`src/rtl/keypad_scanner.sv`:
```
// 4x4 matrix keypad scanner: walks an active-low row strobe, synchronizes the
// columns, debounces press and release, and strobes out a hex key code.
module keypad_scanner #(
   parameter int SCAN_DIV        = 100000,
   parameter int DEBOUNCE_CYCLES = 50000
) (
   input  logic       clk,
   input  logic       reset,
   input  logic [3:0] cols,
   output logic [3:0] rows,
   output logic [3:0] key,
   output logic       key_valid,
   output logic       key_held
);

   localparam int TW = (SCAN_DIV > 1) ? $clog2(SCAN_DIV) : 1;
   localparam int DW = (DEBOUNCE_CYCLES > 1) ? $clog2(DEBOUNCE_CYCLES) : 1;
   localparam logic [TW-1:0] TIMER_LAST   = TW'(SCAN_DIV - 1);
   localparam logic [DW-1:0] PRESS_LAST   = DW'(DEBOUNCE_CYCLES - 1);
   localparam logic [DW-1:0] RELEASE_LAST = DW'(DEBOUNCE_CYCLES - 2);

   typedef enum logic [1:0] {SCAN, DEBOUNCE, HELD, RELEASE} state_t;

   state_t        state_q, state_d;
   logic [3:0]    sync1_q, sync1_d, sync2_q, sync2_d;
   logic [1:0]    idx_q, idx_d;
   logic [1:0]    col_q, col_d;
   logic [TW-1:0] timer_q, timer_d;
   logic [DW-1:0] cnt_q, cnt_d;
   logic [3:0]    rows_q, rows_d;
   logic [3:0]    key_q, key_d;
   logic          key_valid_q, key_valid_d;
   logic          key_held_q, key_held_d;
   logic [3:0]    cs;
   logic [2:0]    low_hit;
   logic          col_match;

   // {valid, column}: valid only when exactly one column is pulled low
   function automatic logic [2:0] one_low(input logic [3:0] c);
      case (c)
         4'b1110: one_low = 3'b100;
         4'b1101: one_low = 3'b101;
         4'b1011: one_low = 3'b110;
         4'b0111: one_low = 3'b111;
         default: one_low = 3'b000;
      endcase
   endfunction

   function automatic logic [3:0] key_map(input logic [1:0] r, input logic [1:0] c);
      case ({r, c})
         4'h0: key_map = 4'h1;  4'h1: key_map = 4'h2;  4'h2: key_map = 4'h3;  4'h3: key_map = 4'hA;
         4'h4: key_map = 4'h4;  4'h5: key_map = 4'h5;  4'h6: key_map = 4'h6;  4'h7: key_map = 4'hB;
         4'h8: key_map = 4'h7;  4'h9: key_map = 4'h8;  4'hA: key_map = 4'h9;  4'hB: key_map = 4'hC;
         4'hC: key_map = 4'hE;  4'hD: key_map = 4'h0;  4'hE: key_map = 4'hF;  default: key_map = 4'hD;
      endcase
   endfunction

   assign cs        = sync2_q;
   assign low_hit   = one_low(cs);
   assign col_match = (cs == ~(4'b0001 << col_q));

   always_comb begin
      state_d     = state_q;
      sync1_d     = cols;
      sync2_d     = sync1_q;
      idx_d       = idx_q;
      col_d       = col_q;
      timer_d     = timer_q;
      cnt_d       = cnt_q;
      key_d       = key_q;
      key_valid_d = 1'b0;
      case (state_q)
         SCAN: begin
            if (timer_q == TIMER_LAST) begin
               if (low_hit[2]) begin
                  state_d = DEBOUNCE;
                  col_d   = low_hit[1:0];
                  cnt_d   = '0;
               end else begin
                  idx_d   = idx_q + 2'd1;
                  timer_d = '0;
               end
            end else begin
               timer_d = timer_q + TW'(1);
            end
         end
         DEBOUNCE: begin
            if (!col_match) begin
               state_d = SCAN;
               idx_d   = idx_q + 2'd1;
               timer_d = '0;
            end else if (cnt_q == PRESS_LAST) begin
               state_d     = HELD;
               key_d       = key_map(idx_q, col_q);
               key_valid_d = 1'b1;
            end else begin
               cnt_d = cnt_q + DW'(1);
            end
         end
         HELD: begin
            if (cs[col_q]) begin
               state_d = RELEASE;
               cnt_d   = '0;
            end
         end
         RELEASE: begin
            // the HELD cycle that first saw the column high counts as sample one
            if (!cs[col_q]) begin
               state_d = HELD;
            end else if (cnt_q == RELEASE_LAST) begin
               state_d = SCAN;
               idx_d   = idx_q + 2'd1;
               timer_d = '0;
            end else begin
               cnt_d = cnt_q + DW'(1);
            end
         end
         default: state_d = SCAN;
      endcase
      key_held_d = (state_d == HELD) || (state_d == RELEASE);
      rows_d     = ~(4'b0001 << idx_d);
   end

   always_ff @(posedge clk) begin
      if (!reset) begin
         state_q     <= SCAN;
         sync1_q     <= 4'b1111;
         sync2_q     <= 4'b1111;
         idx_q       <= 2'd0;
         col_q       <= 2'd0;
         timer_q     <= '0;
         cnt_q       <= '0;
         rows_q      <= 4'b1110;
         key_q       <= 4'h0;
         key_valid_q <= 1'b0;
         key_held_q  <= 1'b0;
      end else begin
         state_q     <= state_d;
         sync1_q     <= sync1_d;
         sync2_q     <= sync2_d;
         idx_q       <= idx_d;
         col_q       <= col_d;
         timer_q     <= timer_d;
         cnt_q       <= cnt_d;
         rows_q      <= rows_d;
         key_q       <= key_d;
         key_valid_q <= key_valid_d;
         key_held_q  <= key_held_d;
      end
   end

   assign rows      = rows_q;
   assign key       = key_q;
   assign key_valid = key_valid_q;
   assign key_held  = key_held_q;

endmodule

```
`config.mk`:
```
export PLATFORM = ihp-sg13g2
export DESIGN_NAME = keypad_scanner
export DESIGN_NICKNAME = d
export VERILOG_FILES = /design/src/rtl/keypad_scanner.sv
export SDC_FILE = /design/constraint.sdc
export NUM_CORES = 1
export LEC_CHECK = 0
export ABC_AREA = 0
export BUFFER_PORTS_ARGS = -buffer_cell sg13g2_buf_1
export CORE_ASPECT_RATIO = 0.5
export CORE_UTILIZATION = 50
export CTS_CLUSTER_DIAMETER = 100
export DETAILED_ROUTE_END_ITERATION = 16
export GPL_TIMING_DRIVEN = 0
export PLACE_DENSITY_LB_ADDON = 0.12
export REMOVE_ABC_BUFFERS = 1
export SETUP_SLACK_MARGIN = 0.3
export SKIP_LAST_GASP = 1
export SYNTH_ARGS = -nofsm -noshare
export SYNTH_HDL_FRONTEND = slang
export SYNTH_SLANG_ARGS = --single-unit
```
`constraint.sdc`:
```
create_clock -name clk -period 3.3 [get_ports clk]
set_clock_uncertainty 0.2 [all_clocks]
set_input_delay 0.33 -clock clk [delete_from_list [all_inputs] [get_ports clk]]
set_output_delay 0.33 -clock clk [all_outputs]
set_load 0.05 [all_outputs]
```
==> flow_summary_export.csv, run 1 <==
group,metric,value,unit
timing,slew_viol_final,0,
yosys,yosys-top-cells-area,"dfrbpq_1, a21oi_1, o21ai_1",
routing,wl,8.76,mm
cts,insertion_delay,180,ps
cts,path_clk_slew,30,ps
die,die_area,20300,um2
die,core_area,10700,um2
cts,clock_sinks,56,
worst_setup_path,reg2reg_depth,9,
timing,drv_fanout,0,
die,ioPinCount,16,
routing,antenna_left,0,
yosys,yosysUniqueCellTypes,32,
timing,setup_viol,0,
flow_run,cap_violations,0,
yosys,synth.mux.area_fraction,0.0229,
timing,timing.final.crit_share,0.731,
place,portBuffers,15,
cts,ctsLongestPathBuffers,2,
cts,cts_root_buf,"buf_8",
cts,cts_buffers,9,
layout,area_delta_synth_final,12.5,%
worst_setup_path,r2r_start,"timer_q[0]$_SDFFE_PN0P_",
worst_hold_path,hold_start,"sync1_q[2]$_SDFF_PN1_",
global_route,grt_usage,0.0620,
routing,viasPerCell,5.87,
yosys,ys_warn_count,1,
timing,tightest_slew,576,ps
worst_setup_path,cp_max_fo,8,
timing,fin_hold_ws,61.3,ps
routing,firstDrtPassIters,4,
yosys,synth_top_area_cell,"dfrbpq_1",
worst_setup_path,cp.arrival,2260,ps
global_route,antenna_found_initial,0,
yosys,synth-seq-cells,56,
yosys,avgSynthCellArea,16.1,um2
worst_hold_path,hold_class,"flip-flop to flip-flop",
yosys,netlist_instances,349,
yosys,synth_xor_area_frac,0.0258,
worst_setup_path,endpoint_kind,"flip-flop",
global_route,grt_max_degree,9,
die,die_height,110,um
routing,wl_metal3,3.89,mm
routing,drc,0,
cts,cts_tree,"built",
timing,fmax,415,MHz
timing,slew-limit-headroom,0.770,
power_and_ir_drop,p_per_area,206,nW/um2
routing,first_iter_violations,123,
yosys,synth_top_area_frac,0.488,
routing,drt-metal2-wl,4.69,mm
routing,avgRoutedWirePerCell,20.3,um
layout,n_antenna_cell,0,
routing,wl_metal4,165,um
die,die_w,185,um
power_and_ir_drop,p_leak,300,nW
global_route,first_global_vias,2549,
power_and_ir_drop,max-vdd-ir-drop,3550,uV
global_route,grt_overflow,0,
cts,cts-resized-gates,0,
layout,layout-drive-gt1-share,0.0255,
run_status,status,"completed",
layout,n_fill_cell,577,
die,nWellTaps,0,
cts,cts_max_level,3,
die,rows,19,
worst_setup_path,start_kind,"flip-flop",
worst_setup_path,required,3150,ps
yosys,synth-simple-area-share,0.276,
layout,seq_area,2740,um2
timing,min_period,2410,ps
yosys,synth_compound_area_frac,0.141,
routing,num_vias,2532,
timing,rsz0062_at_grt,"no",
place,place_hpwl,6.67,mm
timing,hold_viol_final,0,
yosys,yosysSeqAreaShare,0.488,
worst_setup_path,r2r-end,"timer_q[6]$_SDFFE_PN0P_",
cts,ctsHoldBuffers,0,
yosys,synth_comb_area_leader,"simple AND/OR/NAND/NOR gates",
yosys,syn-cell-area,5620,um2
die,start_util,0.524,
place,gp_congestion,0.471,
layout,nNetsFinal,439,
global_route,grt_pass1_wl,14.8,mm
worst_hold_path,whs_endpoint,"cs[2]$_SDFF_PN1_",
worst_setup_path,critical_path_class,"flip-flop to flip-flop",
worst_hold_path,hold_depth,1,
worst_setup_path,rrSetupSlack,890,ps
timing,tns,0,ps
cts,cts_setup_buffers,0,
layout,multiInputGateArea,2610,um2
## layout make-up
class | instances | area share
clock buffer | 9 | 0.0336
inverter | 18 | 0.0155
multi-input combinational | 258 | 0.414
sequential | 56 | 0.434
tie | 56 | 0.0643
timing repair buffer | 34 | 0.0390
## stage by stage
| step | total power, W | cells | worst slack (ps) | utilization | instance area [um2] |
|---|---|---|---|---|---|
| CTS | 0.00131 | 431 | 911 | 0.590 | 6320 |
| finish | 0.00130 | 431 | 889 | 0.590 | 6320 |
| global route | 0.00134 | 431 | 655 | 0.590 | 6320 |
| detailed placement | 0.000955 | 422 | 924 | 0.570 | 6110 |
| floorplan | 0.000945 | 388 | 1330 | - | 5860 |
| global placement | 0.000952 | 403 | 911 | 0.557 | 5970 |
## worst max-delay path by stage
stage	startpoint	end	slack, ps	depth (start not counted)
floorplan	cnt_q[10]$_SDFFE_PN0P_	timer_q[12]$_SDFFE_PN0P_	1330	7
global placement	cnt_q[11]$_SDFFE_PN0P_	timer_q[14]$_SDFFE_PN0P_	910	7
detailed placement	timer_q[0]$_SDFFE_PN0P_	timer_q[6]$_SDFFE_PN0P_	920	9
CTS	timer_q[0]$_SDFFE_PN0P_	timer_q[6]$_SDFFE_PN0P_	910	9
global route	timer_q[0]$_SDFFE_PN0P_	timer_q[7]$_SDFFE_PN0P_	650	9
finish	timer_q[0]$_SDFFE_PN0P_	timer_q[6]$_SDFFE_PN0P_	890	9
## power breakdown
group	switching, W	internal (W)
sequential	0.00000452	0.000911
combinational	0.0000210	0.0000109
clock	0.000154	0.000201
## critical path, stage by stage (launching register included)
cell and delay, ps:
dfrbpq_1 260, nand4_1 220, or4_1 300, nor4_1 490, nand2b_1 210, nand3_1 110
buf_1 190, buf_1 150, o21ai_1 90, a21oi_1 80
## cells by family (layout without fill, tap and decap cells)
kind of cell,Yosys count,count (layout)
mux,6,6
xor+xnor,10,10
buf+inv,34,61
simple gates,160,160
other cells,1,56
flops,56,56
compound gates,82,82
## layer usage
metal	part of all wire	up-vias	GRT usage
Metal5	0.0014	-	0
Metal4	0.019	4	0
Metal3	0.44	48	0.104
Metal2	0.54	1094	0.148
Metal1	-	1386	-
## layout by cell type (no fill, tap or decap), types with 12 or more instances in the layout
cell type  count
nand2_1       22
nand4_1       13
nand2b_1      14
nor2_1        29
tiehi         56
and2_1        14
buf_1         34
or3_1         12
inv_1         18
o21ai_1       34
dfrbpq_1      56
a21oi_1       36
## synthesized netlist by cell type
cell type	number
a21oi_1	36
nand3_1	8
mux2_1	5
mux4_1	1
xor2_1	4
nor4_2	1
buf_1	11
and4_1	4
nand3b_1	9
and2_1	14
buf_8	2
nand2_1	22
a21o_1	4
or2_1	6
nor2b_1	9
inv_1	18
nor4_1	4
and3_1	4
o21ai_1	34
or4_1	5
a22oi_1	3
tiehi	1
nor3_1	5
nand2b_1	14
or3_1	12
nand4_1	13
dfrbpq_1	56
xnor2_1	6
nor3_2	1
a221oi_1	5
buf_2	3
nor2_1	29
## sequential cells by signal (all words and copies together), names as in the netlist, 2 cells and up
register and count:
rows 4, idx_q 2, cs 4, timer_q 17
key 4, cnt_q 16, col_q 2, sync1_q 4
(Power assumes the default switching activity.)
==> run 2, diff against run 1 <==
==> constraint.sdc (replaced) <==
create_clock -name clk -period 2 [get_ports clk]
set_clock_uncertainty 0.2 [all_clocks]
set_input_delay 0.2 -clock clk [delete_from_list [all_inputs] [get_ports clk]]
set_output_delay 0.2 -clock clk [all_outputs]
set_load 0.05 [all_outputs]
==> run 2 against run 1 <==
Fmax is 28% higher. Global-route usage is 0.59 points higher. Sequential cell count is the same. Utilization is 7.9 points higher. Clock power grew 65%. First-iteration DRC count is 21% higher. Via count rose by 10%. Highest routed layer is now Metal4.
==> flow_summary_export.csv, run 2 (same netlist as run 1, synthesis figures left out) <==
group,metric,value,unit
cts,cts_root_buf,"buf_8",
cts,clock_sinks,56,
global_route,grt_pass1_wl,16.2,mm
power_and_ir_drop,clock_power_share,0.270,
global_route,grt_max_degree,9,
layout,largest_reg_flops,17,
power_and_ir_drop,swShare,0.140,
timing,min_period,1880,ps
timing,rsz0062_at_grt,"yes",
global_route,grt_busiest_layer,"Metal2",
layout,final_common_cell,"buf_1",
die,start_util,0.524,
timing,slew_viol_final,0,
die,die_w,185,um
power_and_ir_drop,p_per_area,304,nW/um2
layout,layout-drive-gt1-share,0.154,
layout,nNetsFinal,502,
die,die_height,110,um
layout,mostFrequentLayoutCells,"buf_1, tiehi, dfrbpq_1",
worst_setup_path,start_kind,"flip-flop",
global_route,grt_overflow,0,
layout,max_flop_register,"timer_q",
global_route,antenna_found_initial,0,
timing,tightest_slew,386,ps
worst_setup_path,cp.arrival,1740,ps
timing,fin_hold_ws,61.0,ps
timing,drv_fanout,0,
power_and_ir_drop,p_leak,259,nW
global_route,grt_use_metal4,0,
timing,setup_viol,0,
routing,first_iter_violations,149,
timing,slew-limit-headroom,0.846,
routing,viasPerCell,5.66,
global_route,globalRoutemetal3Util,0.108,
power_and_ir_drop,max-vdd-ir-drop,4500,uV
place,gp_congestion,0.471,
global_route,grt_usage,0.0679,
place,place_hpwl,6.67,mm
worst_setup_path,endpoint_kind,"flip-flop",
cts,ctsLongestPathBuffers,2,
cts,cts_buffers,9,
layout,n_fill_cell,542,
worst_setup_path,required,1850,ps
timing,fmax,531,MHz
routing,drc,0,
layout,reg_top3,"timer_q x17, cnt_q x16",
die,nWellTaps,0,
worst_hold_path,hold_class,"flip-flop to flip-flop",
run_status,status,"completed",
power_and_ir_drop,pwr-share-seq,0.694,
layout,area_delta_synth_final,27.6,%
die,ioPinCount,16,
routing,wl,10.2,mm
routing,antenna_left,0,
power_and_ir_drop,p_switching,0.000306,W
worst_setup_path,cp_max_fo,8,
timing,timing.final.crit_share,0.942,
place,dpl.cell_count,422,
cts,path_clk_slew,30,ps
cts,insertion_delay,180,ps
global_route,use_metal2,0.170,
die,rows,19,
die,die_area,20300,um2
die,core_area,10700,um2
routing,firstDrtPassIters,4,
cts,cts_max_level,3,
global_route,first_global_vias,2747,
layout,stdcell_count,494,
timing,hold_viol_final,0,
power_and_ir_drop,p_int,0.00187,W
cts,cts_tree,"built",
place,portBuffers,15,
routing,avgRoutedWirePerCell,20.6,um
layout,n_antenna_cell,0,
routing,num_vias,2794,
power_and_ir_drop,p_comb_frac,0.036,
flow_run,cap_violations,0,
worst_setup_path,critical_path_class,"flip-flop to flip-flop",
[run 2: cell count changes in the layout (fill, tap and decap cells not counted), moves of 9 or more]
cell and delta:
buf_1 +33, buf_2 +13, dfrbpq_1 -13, dfrbpq_2 +13
a21oi_1 -9, a21oi_2 +9
[run 2: final cells by class]
| cell class | instances | area (um2) | area share |
|---|---|---|---|
| multi-input cells | 258 | 2750 | 0.383 |
| flip-flops and latches | 56 | 2770 | 0.386 |
| repair buffers | 97 | 934 | 0.130 |
| clock buffers | 9 | 212 | 0.0296 |
| inverters | 18 | 98.0 | 0.0137 |
| tie cells | 56 | 406 | 0.0567 |
[run 2: metal layers]
| metal | up-vias | wire length (um) | share of wire |
|---|---|---|---|
| Metal1 | 1510 | - | - |
| Metal2 | 1229 | 5660 | 0.56 |
| Metal3 | 55 | 4200 | 0.41 |
| Metal4 | 0 | 320 | 0.031 |
| Metal5 | - | 0 | 0 |
[run 2: worst paths after layout]
path         slack (ps)                    start                     to  cells after the start
max                 120  timer_q[2]$_SDFFE_PN0P_  cnt_q[7]$_SDFFE_PN0P_                     10
min                  60    sync1_q[2]$_SDFF_PN1_       cs[2]$_SDFF_PN1_                      1
max reg2reg         120  timer_q[2]$_SDFFE_PN0P_  cnt_q[7]$_SDFFE_PN0P_                     10
min reg2reg          60    sync1_q[2]$_SDFF_PN1_       cs[2]$_SDFF_PN1_                      1
[run 2: repair_timing]
action / CTS / global route
setup endpoints to repair: 46 / 40
pin swaps: 33 / 37
cloned: 0 / 0
gates resized for setup: 40 / 30
hold buffers: 4 / 0
endpoints found under the hold margin: 4 / 0
setup buffers: 47 / 12
[run 2: power groups by stage]
stage               combinational [W]  sequential, W  clock [W]
global route                0.0000874        0.00151   0.000646
global placement            0.0000451        0.00153          0
CTS                         0.0000712        0.00151   0.000607
finish                      0.0000792        0.00151   0.000587
floorplan                   0.0000353        0.00152          0
detailed placement          0.0000515        0.00153          0
[run 2: critical path: stages (launching register included)]
cell and delay (ps):
dfrbpq_2 190, nand4_1 120, buf_2 110, or4_1 220, or4_1 230, o21ai_1 140, buf_2 120, o21ai_1 90
buf_4 130, or3_1 140, a21oi_1 70
[run 2: per-stage QoR]
step	power [W]	worst slack, ps	util	area, um2	setup TNS (ps)
6_report	0.00218	116	0.668	7170	0
3_5_place_dp	0.00158	-376	0.570	6110	-7770
4_1_cts	0.00219	190	0.647	6930	0
3_3_place_gp	0.00157	-389	0.557	5970	-7760
5_1_grt	0.00224	-11.9	0.668	7170	-15.8
2_1_floorplan	0.00156	34.8	-	5860	0
==> run 3, diff against run 2 <==
--- a/config.mk
+++ b/config.mk
@@ -5,7 +5,7 @@
 export SDC_FILE = /design/constraint.sdc
 export NUM_CORES = 1
 export LEC_CHECK = 0
-export ABC_AREA = 0
+export ABC_AREA = 1
 export BUFFER_PORTS_ARGS = -buffer_cell sg13g2_buf_1
 export CORE_ASPECT_RATIO = 0.5
 export CORE_UTILIZATION = 50
==> run 3 against run 2 <==
Cell count increased by 14%. Highest routed layer unchanged. Global-route usage fell by 0.34 points. Register-to-register slack better by 110 ps. Synthesized area decreased by 3.0%. Power decreased by 0.48%. Wire length up 3.1%. Die area shrank 2.2%. Non-clock buffer count grew 22. Critical path depth up 6.
==> flow_summary_export.csv, run 3 <==
group,metric,value,unit
run_status,status,"completed",
die,die_w,183,um
timing,tns,0,ps
timing,drv_fanout,0,
die,die_area,19900,um2
timing,timing.final.crit_share,0.889,
cts,path_clk_slew,30,ps
timing,setup_viol,0,
routing,wl_metal4,614,um
layout,final_common_cell,"buf_1",
cts,cts_buffers,9,
layout,area_delta_synth_final,37.8,%
worst_setup_path,endpoint_kind,"flip-flop",
yosys,yosys-top-cells-area,"dfrbpq_1, nor2_1, nand2_1",
yosys,netlist_instances,384,
timing,hold_viol_final,0,
cts,cts_max_level,3,
worst_setup_path,critical_path_class,"flip-flop to flip-flop",
yosys,yosysUniqueCellTypes,28,
global_route,grt_overflow,0,
layout,max_flop_register,"timer_q",
die,die_height,109,um
layout,reg_top3,"timer_q x17, cnt_q x16",
global_route,antenna_found_initial,0,
die,core_area,10600,um2
yosys,ys_top_cells_by_count,"nor2_1, dfrbpq_1, inv_1, nand2_1, nor3_1",
global_route,grt_pass1_wl,15.2,mm
yosys,synthFlopType,"dfrbpq_1",
routing,num_vias,2995,
worst_setup_path,crit_path_cell_trace,"inv_1 > nand2_1 > nor2_1 > and2_1 > inv_1 > nor3_2 > buf_1 > inv_2 > nand2_2 > nand2_2 > nor2_2 > nor2_2 > nor2_2 > buf_8 > o21ai_1 > nor2b_1",
cts,cts_tree,"built",
die,nWellTaps,0,
layout,mostFrequentLayoutCells,"buf_1, tiehi, inv_1",
worst_setup_path,cp_max_fo,6,
yosys,synth_top_area_cell,"dfrbpq_1",
cts,clock_sinks,56,
power_and_ir_drop,max-vdd-ir-drop,3370,uV
timing,fmax,562,MHz
timing,min_period,1780,ps
yosys,yosysMostFrequentCell,"nor2_1",
die,rows,19,
place,gp_congestion,0.436,
timing,rsz0062_at_grt,"yes",
timing,tightest_slew,233,ps
layout,n_antenna_cell,0,
yosys,synth_top_area_frac,0.503,
power_and_ir_drop,p_leak,231,nW
routing,wl_metal3,3.84,mm
worst_setup_path,critPathSlowestCell,"dfrbpq_1",
timing,slew_viol_final,0,
layout,largest_reg_flops,17,
die,start_util,0.515,
routing,antenna_left,0,
worst_setup_path,slowest_delay,190,ps
worst_setup_path,start_kind,"flip-flop",
layout,nNetsFinal,571,
cts,ctsLongestPathBuffers,2,
routing,drt-metal2-wl,6.05,mm
layout,multiInputGateArea,2700,um2
cts,cts_root_buf,"buf_8",
global_route,first_global_vias,2629,
cts,insertion_delay,180,ps
place,place_hpwl,6.59,mm
routing,avgRoutedWirePerCell,18.7,um
layout,fin_util,0.709,
layout,n_fill_cell,516,
yosys,ys_warn_count,1,
worst_setup_path,required,1850,ps
worst_setup_path,cp.arrival,1630,ps
worst_hold_path,hold_class,"primary input to flip-flop",
die,ioPinCount,16,
global_route,grt_usage,0.0645,
power_and_ir_drop,p_per_area,289,nW/um2
worst_setup_path,crit_top_cell,"nor2_2",
routing,drc,0,
place,portBuffers,15,
layout,seq_area,2780,um2
routing,firstDrtPassIters,4,
global_route,grt_max_degree,9,
yosys,avgSynthCellArea,14.2,um2
yosys,yosysSeqAreaShare,0.503,
flow_run,cap_violations,0,
layout,layout-drive-gt1-share,0.256,
timing,slew-limit-headroom,0.907,
routing,wl,10.5,mm
yosys,synth-seq-cells,56,
yosys,syn-cell-area,5450,um2
routing,first_iter_violations,227,
routing,viasPerCell,5.32,
-- run 3: worst max-delay path, delay by kind of cell (launching register included) --
kind | cells | cell delay [ps]
buffers and inverters | 5 | 390
and+or+nand+nor | 10 | 820
AOI/OAI and AO/OA | 1 | 50
DFF | 1 | 190
-- run 3: repair_timing --
| action | 4_1_cts | 5_1_grt |
|---|---|---|
| pin swaps | 12 | 41 |
| hold buffers | 4 | 0 |
| gates resized for setup | 15 | 111 |
| setup endpoints to repair | 36 | 44 |
| endpoints found under the hold margin | 4 | 0 |
| setup buffers | 31 | 62 |
-- run 3: worst paths after layout --
check	from	end	slack, ps	cells after the start
worst max-delay path	cnt_q[0]$_SDFFE_PN0P_	cnt_q[5]$_SDFFE_PN0P_	220	16
worst min-delay path	reset	key[0]$_SDFFE_PN0P_	20	3
worst max register to register	cnt_q[0]$_SDFFE_PN0P_	cnt_q[5]$_SDFFE_PN0P_	220	16
worst min register to register	sync1_q[0]$_SDFF_PN1_	cs[0]$_SDFF_PN1_	60	1
-- run 3: kinds of logic (layout without fill, tap and decap cells) --
group | count (synthesis) | after routing | synth area share
simple gates | 219 | 219 | 0.343
buf+inv | 61 | 185 | 0.0689
flops | 56 | 56 | 0.503
compound gates | 44 | 44 | 0.0753
xor+xnor | 3 | 3 | 0.00799
other cells | 1 | 56 | 0.00133
-- run 3: layer usage --
metal,track usage,vias to the layer above,part of all wire
Metal3,0.0960,100,0.37
Metal2,0.171,1296,0.58
Metal1,-,1599,-
Metal5,0,-,0
Metal4,0,0,0.058
-- run 3: cell type report --
cell class,instances,share of cell area
Sequential cell,56,0.370
Inverter,57,0.0481
Tie cell,56,0.0541
Clock buffer,9,0.0283
Multi-Input combinational cell,266,0.360
Timing Repair Buffer,119,0.140
-- run 3: power by group --
part	total [W]	internal, W	switching (W)
logic	0.0000690	0.0000266	0.0000423
clock network	0.000585	0.000331	0.000254
registers	0.00151	0.00151	0.00000655
-- run 3: per-stage QoR --
step | setup slack (ps) | instances | power [W] | instance area [um2] | hold slack [ps]
finish | 222 | 563 | 0.00217 | 7510 | 18.9
global route | 59.8 | 563 | 0.00224 | 7510 | 13.4
CTS | 284 | 501 | 0.00217 | 6530 | 6.45
detailed placement | -13.3 | 457 | 0.00157 | 5960 | 57.0
global placement | 136 | 450 | 0.00157 | 5910 | 55.8
floorplan | 420 | 435 | 0.00155 | 5800 | 51.7
